## src/rtl/fir_i2s_tx.sv

```systemverilog
// fir_i2s_tx: rounds/saturates FIR results to 16-bit samples and sends them as a mono I2S master stream.
module fir_i2s_tx #(
  parameter int RESULT_W  = 39,
  parameter int SAMPLE_W  = 16,
  parameter int FRAC_BITS = 15,
  parameter int SCK_HALF  = 4
) (
  input  logic                i_clk,
  input  logic                i_reset,
  input  logic                i_valid,
  input  logic [RESULT_W-1:0] i_result,
  output logic                o_sck,
  output logic                o_ws,
  output logic                o_sd,
  output logic                o_clip,
  output logic                o_dropped
);
  localparam int CW = $clog2(SCK_HALF);
  localparam int FW = 2 * SAMPLE_W;
  localparam int PW = $clog2(FW);
  localparam logic signed [RESULT_W:0] SAT_MAX = (RESULT_W+1)'(2 ** (SAMPLE_W - 1) - 1);
  localparam logic signed [RESULT_W:0] SAT_MIN = ~SAT_MAX;
  localparam logic signed [RESULT_W:0] HALF    = (RESULT_W+1)'(2 ** (FRAC_BITS - 1));
  logic [CW-1:0]       cnt_q;
  logic                sck_q, ws_q, sd_q, clip_q, drop_q, pend_full_q;
  logic [PW-1:0]       p_q, p_d;
  logic [SAMPLE_W-1:0] pend_q, last_q, sample_d, src;
  logic [FW-1:0]       sh_q;
  logic signed [RESULT_W:0] t, s;
  logic                sat_hi, sat_lo, tick, fall, load, ws_d;
  always_comb begin
    t        = $signed({i_result[RESULT_W-1], i_result}) + HALF;
    s        = t >>> FRAC_BITS;
    sat_hi   = s > SAT_MAX;
    sat_lo   = s < SAT_MIN;
    sample_d = sat_hi ? SAT_MAX[SAMPLE_W-1:0] : sat_lo ? SAT_MIN[SAMPLE_W-1:0] : s[SAMPLE_W-1:0];
    tick     = cnt_q == CW'(SCK_HALF - 1);
    fall     = tick & sck_q;
    load     = fall & (p_q == '1);
    p_d      = p_q + PW'(1);
    ws_d     = (p_d >= PW'(SAMPLE_W - 1)) && (p_d <= PW'(FW - 2));
    src      = pend_full_q ? pend_q : last_q;
  end
  always_ff @(posedge i_clk) begin
    if (!i_reset) begin
      cnt_q       <= '0;
      sck_q       <= 1'b0;
      p_q         <= '1;
      ws_q        <= 1'b0;
      sd_q        <= 1'b0;
      sh_q        <= '0;
      pend_q      <= '0;
      pend_full_q <= 1'b0;
      last_q      <= '0;
      clip_q      <= 1'b0;
      drop_q      <= 1'b0;
    end else begin
      cnt_q <= tick ? '0 : cnt_q + CW'(1);
      if (tick) sck_q <= ~sck_q;
      // data and word select move only on the bit-clock falling edge
      if (fall) begin
        p_q  <= p_d;
        ws_q <= ws_d;
        sd_q <= load ? src[SAMPLE_W-1] : sh_q[FW-1];
        sh_q <= load ? {src[SAMPLE_W-2:0], src, 1'b0} : {sh_q[FW-2:0], 1'b0};
      end
      if (load) last_q <= src;
      if (i_valid) pend_q <= sample_d;
      pend_full_q <= i_valid | (pend_full_q & ~load);
      clip_q      <= i_valid & (sat_hi | sat_lo);
      drop_q      <= i_valid & pend_full_q & ~load;
    end
  end
  assign o_sck     = sck_q;
  assign o_ws      = ws_q;
  assign o_sd      = sd_q;
  assign o_clip    = clip_q;
  assign o_dropped = drop_q;
endmodule

```

## config.mk

```make
export PLATFORM = asap7
export DESIGN_NAME = fir_i2s_tx
export DESIGN_NICKNAME = d
export VERILOG_FILES = /design/src/rtl/fir_i2s_tx.sv
export SDC_FILE = /design/constraint.sdc
export NUM_CORES = 1
export LEC_CHECK = 0
export ABC_AREA = 0
export BUFFER_PORTS_ARGS = -buffer_cell BUFx2_ASAP7_75t_R
export CAP_MARGIN = 40
export CORE_ASPECT_RATIO = 1.5
export CORE_MARGIN = 2.5
export CORE_UTILIZATION = 40
export CORNER = TC
export DETAILED_ROUTE_END_ITERATION = 12
export GPL_TIMING_DRIVEN = 1
export PLACE_DENSITY_LB_ADDON = 0.08
export SLEW_MARGIN = 20
export SYNTH_ARGS = -nofsm -noshare
export SYNTH_HDL_FRONTEND = slang
export SYNTH_SLANG_ARGS = --single-unit
```

## constraint.sdc

```tcl
# times in ps, capacitances in fF
create_clock -name i_clk -period 390 [get_ports i_clk]
set_input_delay 39 -clock i_clk [delete_from_list [all_inputs] [get_ports i_clk]]
set_output_delay 39 -clock i_clk [all_outputs]
set_load 5 [all_outputs]
```

# ---- Yosys cells after proc, flatten, opt, wreduce, memory -nomap -nowiden
# Index checks and enable logic that the tools add are counted.
dict set report totals {
  input_bits 42
  regBits 77
  word_cells 38
  out_inout_bits 5
}
dict set report op_classes {
  order_cmp 4
  reduce_logical 2
  addsub 3
  n_mux 5
  n_bitwise 11
  n_eq_ne 2
}
# cell n
set ops {}
lappend ops {{$mux W16} 3}
lappend ops {{$add A39 B16 Y40 const B} 1}
lappend ops {{$mux W32} 1}
lappend ops {{$gt A25 B16 Y1 const B} 1}
lappend ops {{$lt A25 B16 Y1 const B} 1}
lappend ops {{$and A1 B1 Y1} 6}
lappend ops {{$add A5 B1 Y5 const B} 1}
lappend ops {{$eq A5 B5 Y1 const B} 1}
lappend ops {{$ge A5 B4 Y1 const B} 1}
lappend ops {{$le A5 B5 Y1 const B} 1}
lappend ops {{$not A1 Y1} 3}
lappend ops {{$add A2 B1 Y2 const B} 1}
lappend ops {{$eq A2 B2 Y1 const B} 1}
lappend ops {{$or A1 B1 Y1} 2}
lappend ops {{$reduce_or A2 Y1} 1}
lappend ops {{$logic_and A1 B1 Y1} 1}
lappend ops {{$mux W1} 1}

# ---- Logic depth before layout (Yosys ltp)
# Gate-level depths: netlist of run 1.
dict set report logic_depth {
  word_depth 6
  ltp_mapped 9
  mapped_depth_nobuf 7
}

# ---- Worst setup path after synthesis of run 1
# OpenSTA, ideal clock, no wires.
dict set report synth_timing {
  path_kind {reg2reg}
  start {register cnt_q[0]}
  end {register sh_q[22]}
  synth_period_minus_slack_ps 328.1
  setup_ps 20.1
  path_slack_ps 61.9
  arrival_time_ps 308.0
  path_buffers 3
  required_ps 369.9
  path_stages_with_launch 10
  cell_sequence {DFFHQNx1 -> OR3x1 -> OR2x2 -> BUFx2 -> NOR3x1 -> BUFx2 -> BUFx2 -> NAND2x1 -> OAI21x1 -> OA211x2}
}
dict set report synth_via {
  elab_chain_len 4
}
# element line_no
set synth_rtl {}
lappend synth_rtl {{from (decl)} 24} ;# logic [CW-1:0] cnt_q;
lappend synth_rtl {{from (signal assigned)} 58} ;# cnt_q <= tick ? '0 : cnt_q + CW'(1);
lappend synth_rtl {{$eq A2 B2 Y1 (*)} 37} ;# tick = cnt_q == CW'(SCK_HALF - 1);
lappend synth_rtl {{$and A1 B1 Y1 (*)} 38} ;# fall = tick & sck_q;
lappend synth_rtl {{$and A1 B1 Y1} 39} ;# load = fall & (p_q == '1);
lappend synth_rtl {{$mux W32} 65} ;# sh_q <= load ? {src[SAMPLE_W-2:0], src, 1'b0} : {sh_q[FW-2:0], 1'b0};
lappend synth_rtl {{to (signal assigned)} 65}
lappend synth_rtl {{to (decl)} 28} ;# logic [FW-1:0] sh_q;
# Mark *: on every way between the ends. The rest lies on a longest branch, timed or not.
# A chain may end at the register's enable or synchronous reset.

# ---- Worst setup path after layout of run 1
dict set report layout_timing {
  start {register cnt_q[0]}
  end {register sh_q[10]}
}
# The elaborated chain is that of the path after synthesis.

==> results.ini, run 1 <==
[layout]
net_count_reported_at_finish = 525
most_common_library_cell_in_the_layout_ignoring_fill_and_taps = DFFHQNx1_ASAP7_75t_R
flow.area_growth_from_synthesis_pct = 9.31
fin_area_um2 = 67.8
n_antenna_cell = 0
top_library_cells_by_usage_in_the_layout_fill_and_taps_aside = DFFHQNx1_ASAP7_75t_R, NAND2x1_ASAP7_75t_R, NOR2x1_ASAP7_75t_R
drive_gt1_share_pct = 34.7

[clocking]
clk_transition_reported_paths_ps = 25
cts_post_setup_buffers_inserted = 0
cts.root.buffer_cell = BUFx4_ASAP7_75t_R
cts_made_buffers = 9
cts_tree = done
cts_max_path_buffers = 2
cts-htree-levels = 3
clk-insertion-delay-late_ps = 64
clkSinkCount = 76
number_of_gates_resized_after_cts = 0
postCtsHoldBufs = 0

[power]
report.power.total_mw = 0.443
pwr-share-clk_pct = 33.9
power_density_nw_per_um2 = 6530
power.switching_mw = 0.113
comb_power_share_pct = 11.7
irDropWorstVdd_uv = 1820
leakagePower_nw = 61.3
seq_power_share_pct = 54.4
power.switching_fraction_pct = 25.5
internal-power_mw = 0.330

[yosys]
postSynthRegisterBits = 76
syn_avg_cell_area_um2 = 0.134
synthDistinctLibCells = 35
synthesis.instances = 463
synth.yosys.warnings = 1
post_synthesis_sequential_area_ratio_pct = 35.7
synthesis.area_um2 = 62.0
syn-num-nets = 505

[route]
antenna_left = 0
wire_per_inst_um = 1.82
drt_iter0_markers = 79
drt_pass1_iterations = 2
dr_total_vias = 3852
drc_violation_count_after_routing = 0
detail_route.wirelength_um = 1090
drt-vias-per-instance = 6.45

[sta]
worst_slack_ps = 73.3
report.final.setup_viol = 0
post-route-period-util_pct = 81.2
tns_ps = 0
final_hold_viol_count = 0
layout_min_cycle_time_ps = 317
tightest_slew_ps = 166
max_clock_freq_mhz = 3160
finalMaxSlewViolations = 0
setup_repair_after_global_routing_missed_its_margin = false
timing.clock.skew_ps = 4.84
slew_headroom_pct = 48.0

[floorplanning]
core_region_area_um2 = 150
core.rowCount = 55
io_pins = 47
die_w_um = 15.2
floorplan_die_height_um = 20.2
fp.dieArea_um2 = 307
initial_core_util_pct = 41.3

[critical_path]
critPathCaptureType = flip-flop
cp_cell_sequence = OR3x1 > OR2x2 > NOR3x1 > BUFx10 > BUFx3 > OAI21x1 > OA211x2
critPathRequiredTime_ps = 449
worstPathArrival_ps = 375
timing.reg2reg.setup_slack_ps = 73
worstSetupStartpointType = flip-flop
worst-path-max-fanout = 59
crit_family = simple AND/OR/NAND/NOR gates
timing.setup.critical_path_class = reg2reg
worst-path-buf-inv = 2
crit_path_top_delay_cell = DFFHQNx1_ASAP7_75t_R
cp_slowest_stage_delay_ps = 67

[flow_run]
cap_violations = 0

[place]
hpwlAfterDp_um = 827
placedInstanceArea_um2 = 66.1
port-buffer-count = 32
dp_slack_ps = 39.8
finalWeightedCongestion = 0.528

[grt]
grt_pass1_vias = 3847
grt_first_pass_wirelength_um = 1780
grt_overflow_total = 0
track_usage_pct = 4.39
largest_net_degree_at_the_start_of_global_routing = 60

[status]
run_status = finished clean

[min_path]
hold_class = in2reg

==> layer usage <==
layer / track usage, % / vias to the layer above / wire length, um
M1: - / 1657 / -
M2: 8.33 / 2092 / 418
M3: 9.21 / 83 / 552
M4: 1.91 / 20 / 68
M5: 1.85 / 0 / 47
M6: 0 / 0 / 0
M7: 0 / - / 0
==> Yosys cell counts (all sizes together) <==
| library cell | count | area, um^2 |
|---|---|---|
| INV | 34 | 1.49 |
| AOI211 | 1 | 0.175 |
| AO221 | 1 | 0.146 |
| AOI221 | 15 | 3.06 |
| OR5 | 2 | 0.233 |
| OR3 | 6 | 0.525 |
| NOR3 | 1 | 0.160 |
| OA211 | 33 | 3.85 |
| AO21 | 22 | 1.92 |
| OAI21 | 34 | 3.97 |
| AND5 | 5 | 0.933 |
| XOR2 | 4 | 0.642 |
| NAND2 | 57 | 5.04 |
| BUF | 31 | 2.48 |
| AND3 | 14 | 1.22 |
| NAND3 | 3 | 0.481 |
| DFFHQN | 76 | 22.2 |
| OA21 | 33 | 3.37 |
| OR4 | 2 | 0.219 |
| AND4 | 12 | 1.27 |
| AO31 | 2 | 0.467 |
| OAI22 | 1 | 0.146 |
| OA31 | 1 | 0.219 |
| AO222 | 1 | 0.175 |
| AOI21 | 3 | 0.350 |
| NOR2 | 35 | 3.06 |
| AND2 | 16 | 1.40 |
| XNOR2 | 17 | 2.74 |
| OR2 | 1 | 0.0875 |
==> power groups by stage <==
stage	logic, mW	registers (mW)	clock network [mW]
finish	0.0518	0.241	0.150
global route	0.0549	0.241	0.160
CTS	0.0525	0.241	0.152
detailed placement	0.0525	0.251	0
global placement	0.0520	0.251	0
floorplan	0.0413	0.250	0
==> through the flow <==
stage	std cells	util, %	hold WS [ps]
final	597	45.2	15.2
after floorplan	463	-	57.6
after global routing	597	45.2	14.1
after CTS	597	45.2	15.3
after detailed placement	582	44.1	60.6
after global placement	581	43.9	61.1
==> kinds of logic after synthesis <==
| group | after synthesis | share of synthesized area, % |
|---|---|---|
| simple gates | 154 | 23.6 |
| compound gates | 147 | 28.8 |
| flops | 76 | 35.7 |
| buf+inv | 65 | 6.40 |
| xor+xnor | 21 | 5.46 |
==> sequential cells by signal, summed over array words and instances (netlist names) <==
name / flops
last_q: 16
o_clip: 1
sh_q: 31
p_q: 5
o_sd: 1
pend_q: 16
o_sck: 1
pend_full_q: 1
o_dropped: 1
cnt_q: 2
o_ws: 1
==> path summary, 6_finish.rpt <==
kind,start,endpoint,depth (start not counted)
worst max-delay path,cnt_q[0],sh_q[10],7
worst min-delay path,i_valid,o_dropped,2
worst max register to register,cnt_q[0],sh_q[10],7
worst min register to register,pend_q[10],pend_q[10],1
==> cell type report <==
cell class / instances / area [um^2]
fill: 774 / 82.2
clock buffer: 12 / 1.44
tap: 110 / 3.21
timing repair buffer: 40 / 3.38
clock inverter: 3 / 0.219
sequential: 76 / 22.2
multi-input combinational: 322 / 35.9
inverter: 34 / 1.49
No activity file was read; power rests on OpenSTA's default activity.
==> run 2, diff against run 1 <==
==> constraint.sdc (replaced) <==
# times in ps, capacitances in fF
create_clock -name i_clk -period 310 [get_ports i_clk]
set_input_delay 31 -clock i_clk [delete_from_list [all_inputs] [get_ports i_clk]]
set_output_delay 31 -clock i_clk [all_outputs]
set_load 5 [all_outputs]
==> run 2 against run 1 <==
  * Sequential power is 26% higher
  * Clock power is 25% higher
  * Critical endpoint is now sh_q[8]
  * Non-clock buffer count is 38 higher
  * Final area is 5.9% higher
  * Largest power group unchanged
  * First-iteration DRC count is 8.9% higher
  * Flip-flop and latch count stayed put
  * Maximum frequency is 7.4% higher
  * Clock skew is 0.35 ps lower
  * Cell count is 6.5% higher
  * Largest cell class unchanged
  * Critical path depth is 1 higher
==> results.ini, run 2 (synthesis results as in run 1) <==
[status]
run_status = finished clean

[clocking]
cts_tree = done
clk-insertion-delay-late_ps = 63  ; about the same
cts_made_buffers = 9  ; unchanged
cts_max_path_buffers = 2  ; unchanged
cts_post_setup_buffers_inserted = 0  ; unchanged
clk_transition_reported_paths_ps = 23  ; -2 ps
cts.root.buffer_cell = BUFx4_ASAP7_75t_R
postCtsHoldBufs = 0  ; unchanged
clkSinkCount = 76  ; unchanged
cts-htree-levels = 3  ; unchanged
number_of_gates_resized_after_cts = 0  ; unchanged

[critical_path]
timing.reg2reg.worst_path_depth = 8  ; +1
timing.setup.critical_path_class = reg2reg
worstSetupStartpointType = flip-flop
critPathRequiredTime_ps = 360  ; -88 ps
worstPathArrival_ps = 345  ; -30 ps
critPathCaptureType = flip-flop
worst-path-max-fanout = 16  ; -73%

[layout]
flow.area_growth_from_synthesis_pct = 15.7
area_occupied_by_multi_input_gates_um2 = 35.9  ; unchanged
top_register = sh_q
largest_register_ffs = 31  ; unchanged
utilization_pct = 47.8  ; +2.6 points
top_library_cells_by_usage_in_the_layout_fill_and_taps_aside = DFFHQNx1_ASAP7_75t_R, NAND2x1_ASAP7_75t_R, NOR2x1_ASAP7_75t_R, BUFx2_ASAP7_75t_R, BUFx3_ASAP7_75t_R
drive_gt1_share_pct = 39.5  ; +4.8 points
net_count_reported_at_finish = 563  ; +7.2%
register_area_um2 = 22.2  ; unchanged
count_of_filler_cells_inserted_in_the_layout = 787  ; +1.7%
most_common_library_cell_in_the_layout_ignoring_fill_and_taps = DFFHQNx1_ASAP7_75t_R
top_regs = sh_q (31), last_q (16), pend_q (16)
post_layout_nonfiller_instances = 636  ; +6.5%
n_antenna_cell = 0  ; unchanged

[sta]
layout_min_cycle_time_ps = 295  ; -21.8 ps
post-route-period-util_pct = 95.1  ; +14 points
max_clock_freq_mhz = 3390  ; +7.4%
tns_ps = 0  ; unchanged
final_hold_viol_count = 0  ; unchanged
report.final.setup_viol = 0  ; unchanged
worst_slack_ps = 15.1  ; -58.2 ps
slew_headroom_pct = 60.1  ; +12 points
setup_repair_after_global_routing_missed_its_margin = false
timing.clock.skew_ps = 4.48  ; -0.351 ps
finalMaxSlewViolations = 0  ; unchanged
tightest_slew_ps = 128  ; -38.6 ps

[power]
report.power.total_mw = 0.565  ; +28%
power_density_nw_per_um2 = 7880  ; +21%
irDropWorstVdd_uv = 3160  ; +74%
leakagePower_nw = 68.1  ; +11%

[grt]
grt_first_pass_wirelength_um = 1810  ; +1.4%
track_usage_pct = 4.43  ; +0.042 points
grt_overflow_total = 0  ; unchanged
largest_net_degree_at_the_start_of_global_routing = 44  ; -27%
grt_pass1_vias = 3973  ; +3.3%

[route]
wire_per_inst_um = 1.73  ; -4.8%
drt_iter0_markers = 86  ; +8.9%
dr_total_vias = 4041  ; +4.9%
detail_route.wirelength_um = 1100  ; +1.4%
drt-vias-per-instance = 6.35  ; -1.5%
antenna_left = 0  ; unchanged
drt_pass1_iterations = 2  ; unchanged
drc_violation_count_after_routing = 0  ; unchanged

[flow_run]
cap_violations = 0  ; unchanged

[place]
port-buffer-count = 32  ; unchanged
dp_slack_ps = -17.9  ; -57.8 ps
hpwlAfterDp_um = 851  ; +2.9%
dp_cells = 620  ; +6.5%
finalWeightedCongestion = 0.531  ; +0.53%

[floorplanning]
core.rowCount = 55  ; unchanged
die_w_um = 15.2  ; unchanged
initial_core_util_pct = 41.3  ; unchanged
floorplan_die_height_um = 20.2  ; unchanged
core_region_area_um2 = 150  ; unchanged
io_pins = 47  ; unchanged
fp.dieArea_um2 = 307  ; unchanged

[min_path]
min_delay_path_depth = 2  ; unchanged
hold_class = in2reg

## run 2: changes by cell type in the layout (fill, tap and decap cells not counted)
cell / delta
BUFx10_ASAP7_75t_R: -2
BUFx4f_ASAP7_75t_R: +3
BUFx2_ASAP7_75t_R: +3
BUFx16f_ASAP7_75t_R: +1
BUFx3_ASAP7_75t_R: +29
BUFx6f_ASAP7_75t_R: +8
INVx3_ASAP7_75t_R: -3
## run 2: final timing paths
path              startpoint        end  slack, ps
hold / removal       i_valid  o_dropped          8
setup reg to reg       o_sck    sh_q[8]         15
hold reg to reg    pend_q[7]  pend_q[7]         61
setup / recovery       o_sck    sh_q[8]         15
## run 2: per-stage QoR
stage	hold WS, ps	cell area (um^2)
6_report	7.70	71.7
5_1_grt	5.06	71.7
4_1_cts	7.65	71.7
3_5_place_dp	60.2	70.0
3_3_place_gp	60.9	69.4
2_1_floorplan	50.0	62.1
## run 2: power by group
group,switching [mW],leakage [nW],internal [mW]
sequential,0.00570,16.8,0.297
clock,0.0946,2.00,0.0925
combinational,0.0384,49.3,0.0370
total,0.139,68.1,0.426
## run 2: worst max-delay path, stage by stage, from the launching register on
cell,delay [ps]
DFFHQNx1_ASAP7_75t_R,63
OR3x1_ASAP7_75t_R,36
OR2x2_ASAP7_75t_R,34
NOR3x1_ASAP7_75t_R,19
BUFx6f_ASAP7_75t_R,30
BUFx3_ASAP7_75t_R,35
NAND2x1_ASAP7_75t_R,21
OAI21x1_ASAP7_75t_R,11
OA211x2_ASAP7_75t_R,27
## run 2: routing by layer
layer / up-vias / wire length [um] / global-route usage (%)
M7: - / 0 / 0
M6: 0 / 0 / 0
M5: 0 / 52 / 1.97
M4: 24 / 70 / 1.93
M3: 96 / 570 / 9.40
M2: 2187 / 407 / 8.20
M1: 1734 / - / -
## run 2: final cells by class
class                      count  area share (%)
clock buffer                  16            2.36
inverter                      34            2.07
multi-input combinational    322            50.0
sequential                    76            30.9
tap                          110            4.47
timing repair buffer          78            10.2
==> run 3, diff against run 2 <==
==> constraint.sdc (replaced) <==
# times in ps, capacitances in fF
create_clock -name i_clk -period 330 [get_ports i_clk]
set_input_delay 33 -clock i_clk [delete_from_list [all_inputs] [get_ports i_clk]]
set_output_delay 33 -clock i_clk [all_outputs]
set_load 5 [all_outputs]
==> run 3 against run 2 <==
  * Power fell by 6.6%
  * Largest power group unchanged
  * Non-clock buffer count decreased by 21
  * Maximum frequency fell by 4.2%
  * Final area decreased by 3.3%
  * Combinational power is 13% lower
  * Sequential power decreased by 6%
  * First-iteration DRC count is 38% lower
  * Clock power shrank 5%
  * Flip-flop and latch count did not move
  * Via count is 2.1% lower
  * Global-route usage decreased by 0.073 points
  * Clock skew rose by 0.29 ps
==> results.ini, run 3 (synthesis results as in run 1) <==
[critical_path]
critPathCaptureType = flip-flop
cp_slowest_stage_delay_ps = 68  ; +5 ps
critPathRequiredTime_ps = 387  ; +27 ps
worst-path-buf-inv = 1  ; -1
crit_path_top_delay_cell = DFFHQNx1_ASAP7_75t_R
worstSetupStartpointType = flip-flop
worstPathArrival_ps = 365  ; +20 ps
worst-path-max-fanout = 44  ; +28
crit_family = simple AND/OR/NAND/NOR gates
cp_cell_sequence = OR3x1 > OR2x2 > NOR3x1 > BUFx10 > NAND2x1 > OAI21x1 > OA211x2
timing.setup.critical_path_class = reg2reg

[grt]
largest_net_degree_at_the_start_of_global_routing = 45  ; +2.3%
grt_overflow_total = 0  ; unchanged
track_usage_pct = 4.36  ; -0.073 points
grt_first_pass_wirelength_um = 1790  ; -1.1%
grt_pass1_vias = 3828  ; -3.6%

[power]
irDropWorstVdd_uv = 2520  ; -20%
leakagePower_nw = 63.5  ; -6.7%
power_density_nw_per_um2 = 7610  ; -3.5%
report.power.total_mw = 0.528  ; -6.6%

[layout]
top_library_cells_by_usage_in_the_layout_fill_and_taps_aside = DFFHQNx1_ASAP7_75t_R, NAND2x1_ASAP7_75t_R, NOR2x1_ASAP7_75t_R
n_antenna_cell = 0  ; unchanged
post_layout_nonfiller_instances = 615  ; -3.3%
utilization_pct = 46.3  ; -1.6 points
top_regs = sh_q (31), last_q (16), pend_q (16)
top_register = sh_q
largest_register_ffs = 31  ; unchanged
most_common_library_cell_in_the_layout_ignoring_fill_and_taps = DFFHQNx1_ASAP7_75t_R
drive_gt1_share_pct = 37.0  ; -2.5 points
net_count_reported_at_finish = 542  ; -3.7%
count_of_filler_cells_inserted_in_the_layout = 819  ; +4.1%
flow.area_growth_from_synthesis_pct = 11.9
area_occupied_by_multi_input_gates_um2 = 35.9  ; unchanged
register_area_um2 = 22.2  ; unchanged

[clocking]
clkSinkCount = 76  ; unchanged
cts_post_setup_buffers_inserted = 0  ; unchanged
clk_transition_reported_paths_ps = 25  ; +2 ps
postCtsHoldBufs = 0  ; unchanged
cts_tree = done
number_of_gates_resized_after_cts = 0  ; unchanged
cts.root.buffer_cell = BUFx4_ASAP7_75t_R
cts-htree-levels = 3  ; unchanged
cts_made_buffers = 9  ; unchanged
cts_max_path_buffers = 2  ; unchanged
clk-insertion-delay-late_ps = 63  ; about the same

[sta]
max_clock_freq_mhz = 3250  ; -4.2%
finalMaxSlewViolations = 0  ; unchanged
slew_headroom_pct = 61.0  ; +0.96 points
report.final.setup_viol = 0  ; unchanged
layout_min_cycle_time_ps = 308  ; +13.1 ps
tns_ps = 0  ; unchanged
final_hold_viol_count = 0  ; unchanged
post-route-period-util_pct = 93.3  ; -1.8 points
setup_repair_after_global_routing_missed_its_margin = false
tightest_slew_ps = 125  ; -3.07 ps
timing.clock.skew_ps = 4.78  ; +0.291 ps

[place]
finalWeightedCongestion = 0.531  ; +0.13%
dp_cells = 599  ; -3.4%
hpwlAfterDp_um = 817  ; -4.0%
port-buffer-count = 32  ; unchanged

[floorplanning]
core.rowCount = 55  ; unchanged
io_pins = 47  ; unchanged
initial_core_util_pct = 41.3  ; unchanged
floorplan_die_height_um = 20.2  ; unchanged
die_w_um = 15.2  ; unchanged
fp.dieArea_um2 = 307  ; unchanged
core_region_area_um2 = 150  ; unchanged

[route]
drt_iter0_markers = 53  ; -38%
drt-vias-per-instance = 6.43  ; +1.3%
routed_m2_length_um = 399  ; -2.0%
detail_route.wirelength_um = 1080  ; -1.9%
drt_pass1_iterations = 3  ; +1
antenna_left = 0  ; unchanged
dr_total_vias = 3957  ; -2.1%
detailroute.wirelength.m3_um = 572  ; +0.35%
wire_per_inst_um = 1.76  ; +1.4%
drc_violation_count_after_routing = 0  ; unchanged
detailroute.wirelength.m4_um = 70  ; unchanged

[min_path]
hold_class = in2reg

[flow_run]
cap_violations = 0  ; unchanged

[status]
run_status = finished clean

-- run 3: stage by stage --
stage,setup WS [ps],instance area [um^2],hold slack [ps]
2_1_floorplan,1.86,62.0,52.0
3_3_place_gp,-1.75,67.4,61.0
3_5_place_dp,-1.87,67.7,61.2
4_1_cts,33.1,69.4,7.96
5_1_grt,18.4,69.4,6.81
6_report,22.1,69.4,7.99
-- run 3: final timing paths --
check	end	cells after the start	slack (ps)	from
max	sh_q[27]	7	22	cnt_q[0]
min	o_dropped	2	8	i_valid
max reg2reg	sh_q[27]	7	22	cnt_q[0]
min reg2reg	pend_q[8]	1	61	pend_q[8]
-- run 3: worst register-to-register path, delay by kind of cell, from the launching register on --
| kind | cells | stage delay, ps |
|---|---|---|
| AO/OA/AOI/OAI | 2 | 51 |
| buffers and inverters | 1 | 39 |
| AND/OR/NAND/NOR | 4 | 145 |
| flip-flops | 1 | 68 |
-- run 3: routing by layer --
metal  track usage, %  share of wire (%)  vias to the layer above
M1                  -                  -                     1692
M2               8.22                 37                     2146
M3               9.49                 53                       97
M4               1.72                6.5                       22
M5               1.62                3.4                        0
M6                  0                  0                        0
M7                  0                  0                        -
-- run 3: cell type report --
| class | count | share of cell area [%] |
|---|---|---|
| Clock buffer | 13 | 2.12 |
| Clock inverter | 3 | 0.315 |
| Inverter | 34 | 2.14 |
| Multi-Input combinational cell | 322 | 51.7 |
| Sequential cell | 76 | 31.9 |
| Tap cell | 110 | 4.62 |
| Timing Repair Buffer | 57 | 7.18 |
-- run 3: report_power, final --
| group | internal, mW | switching, mW |
|---|---|---|
| combinational | 0.0310 | 0.0347 |
| clock | 0.0838 | 0.0936 |
| sequential | 0.279 | 0.00588 |
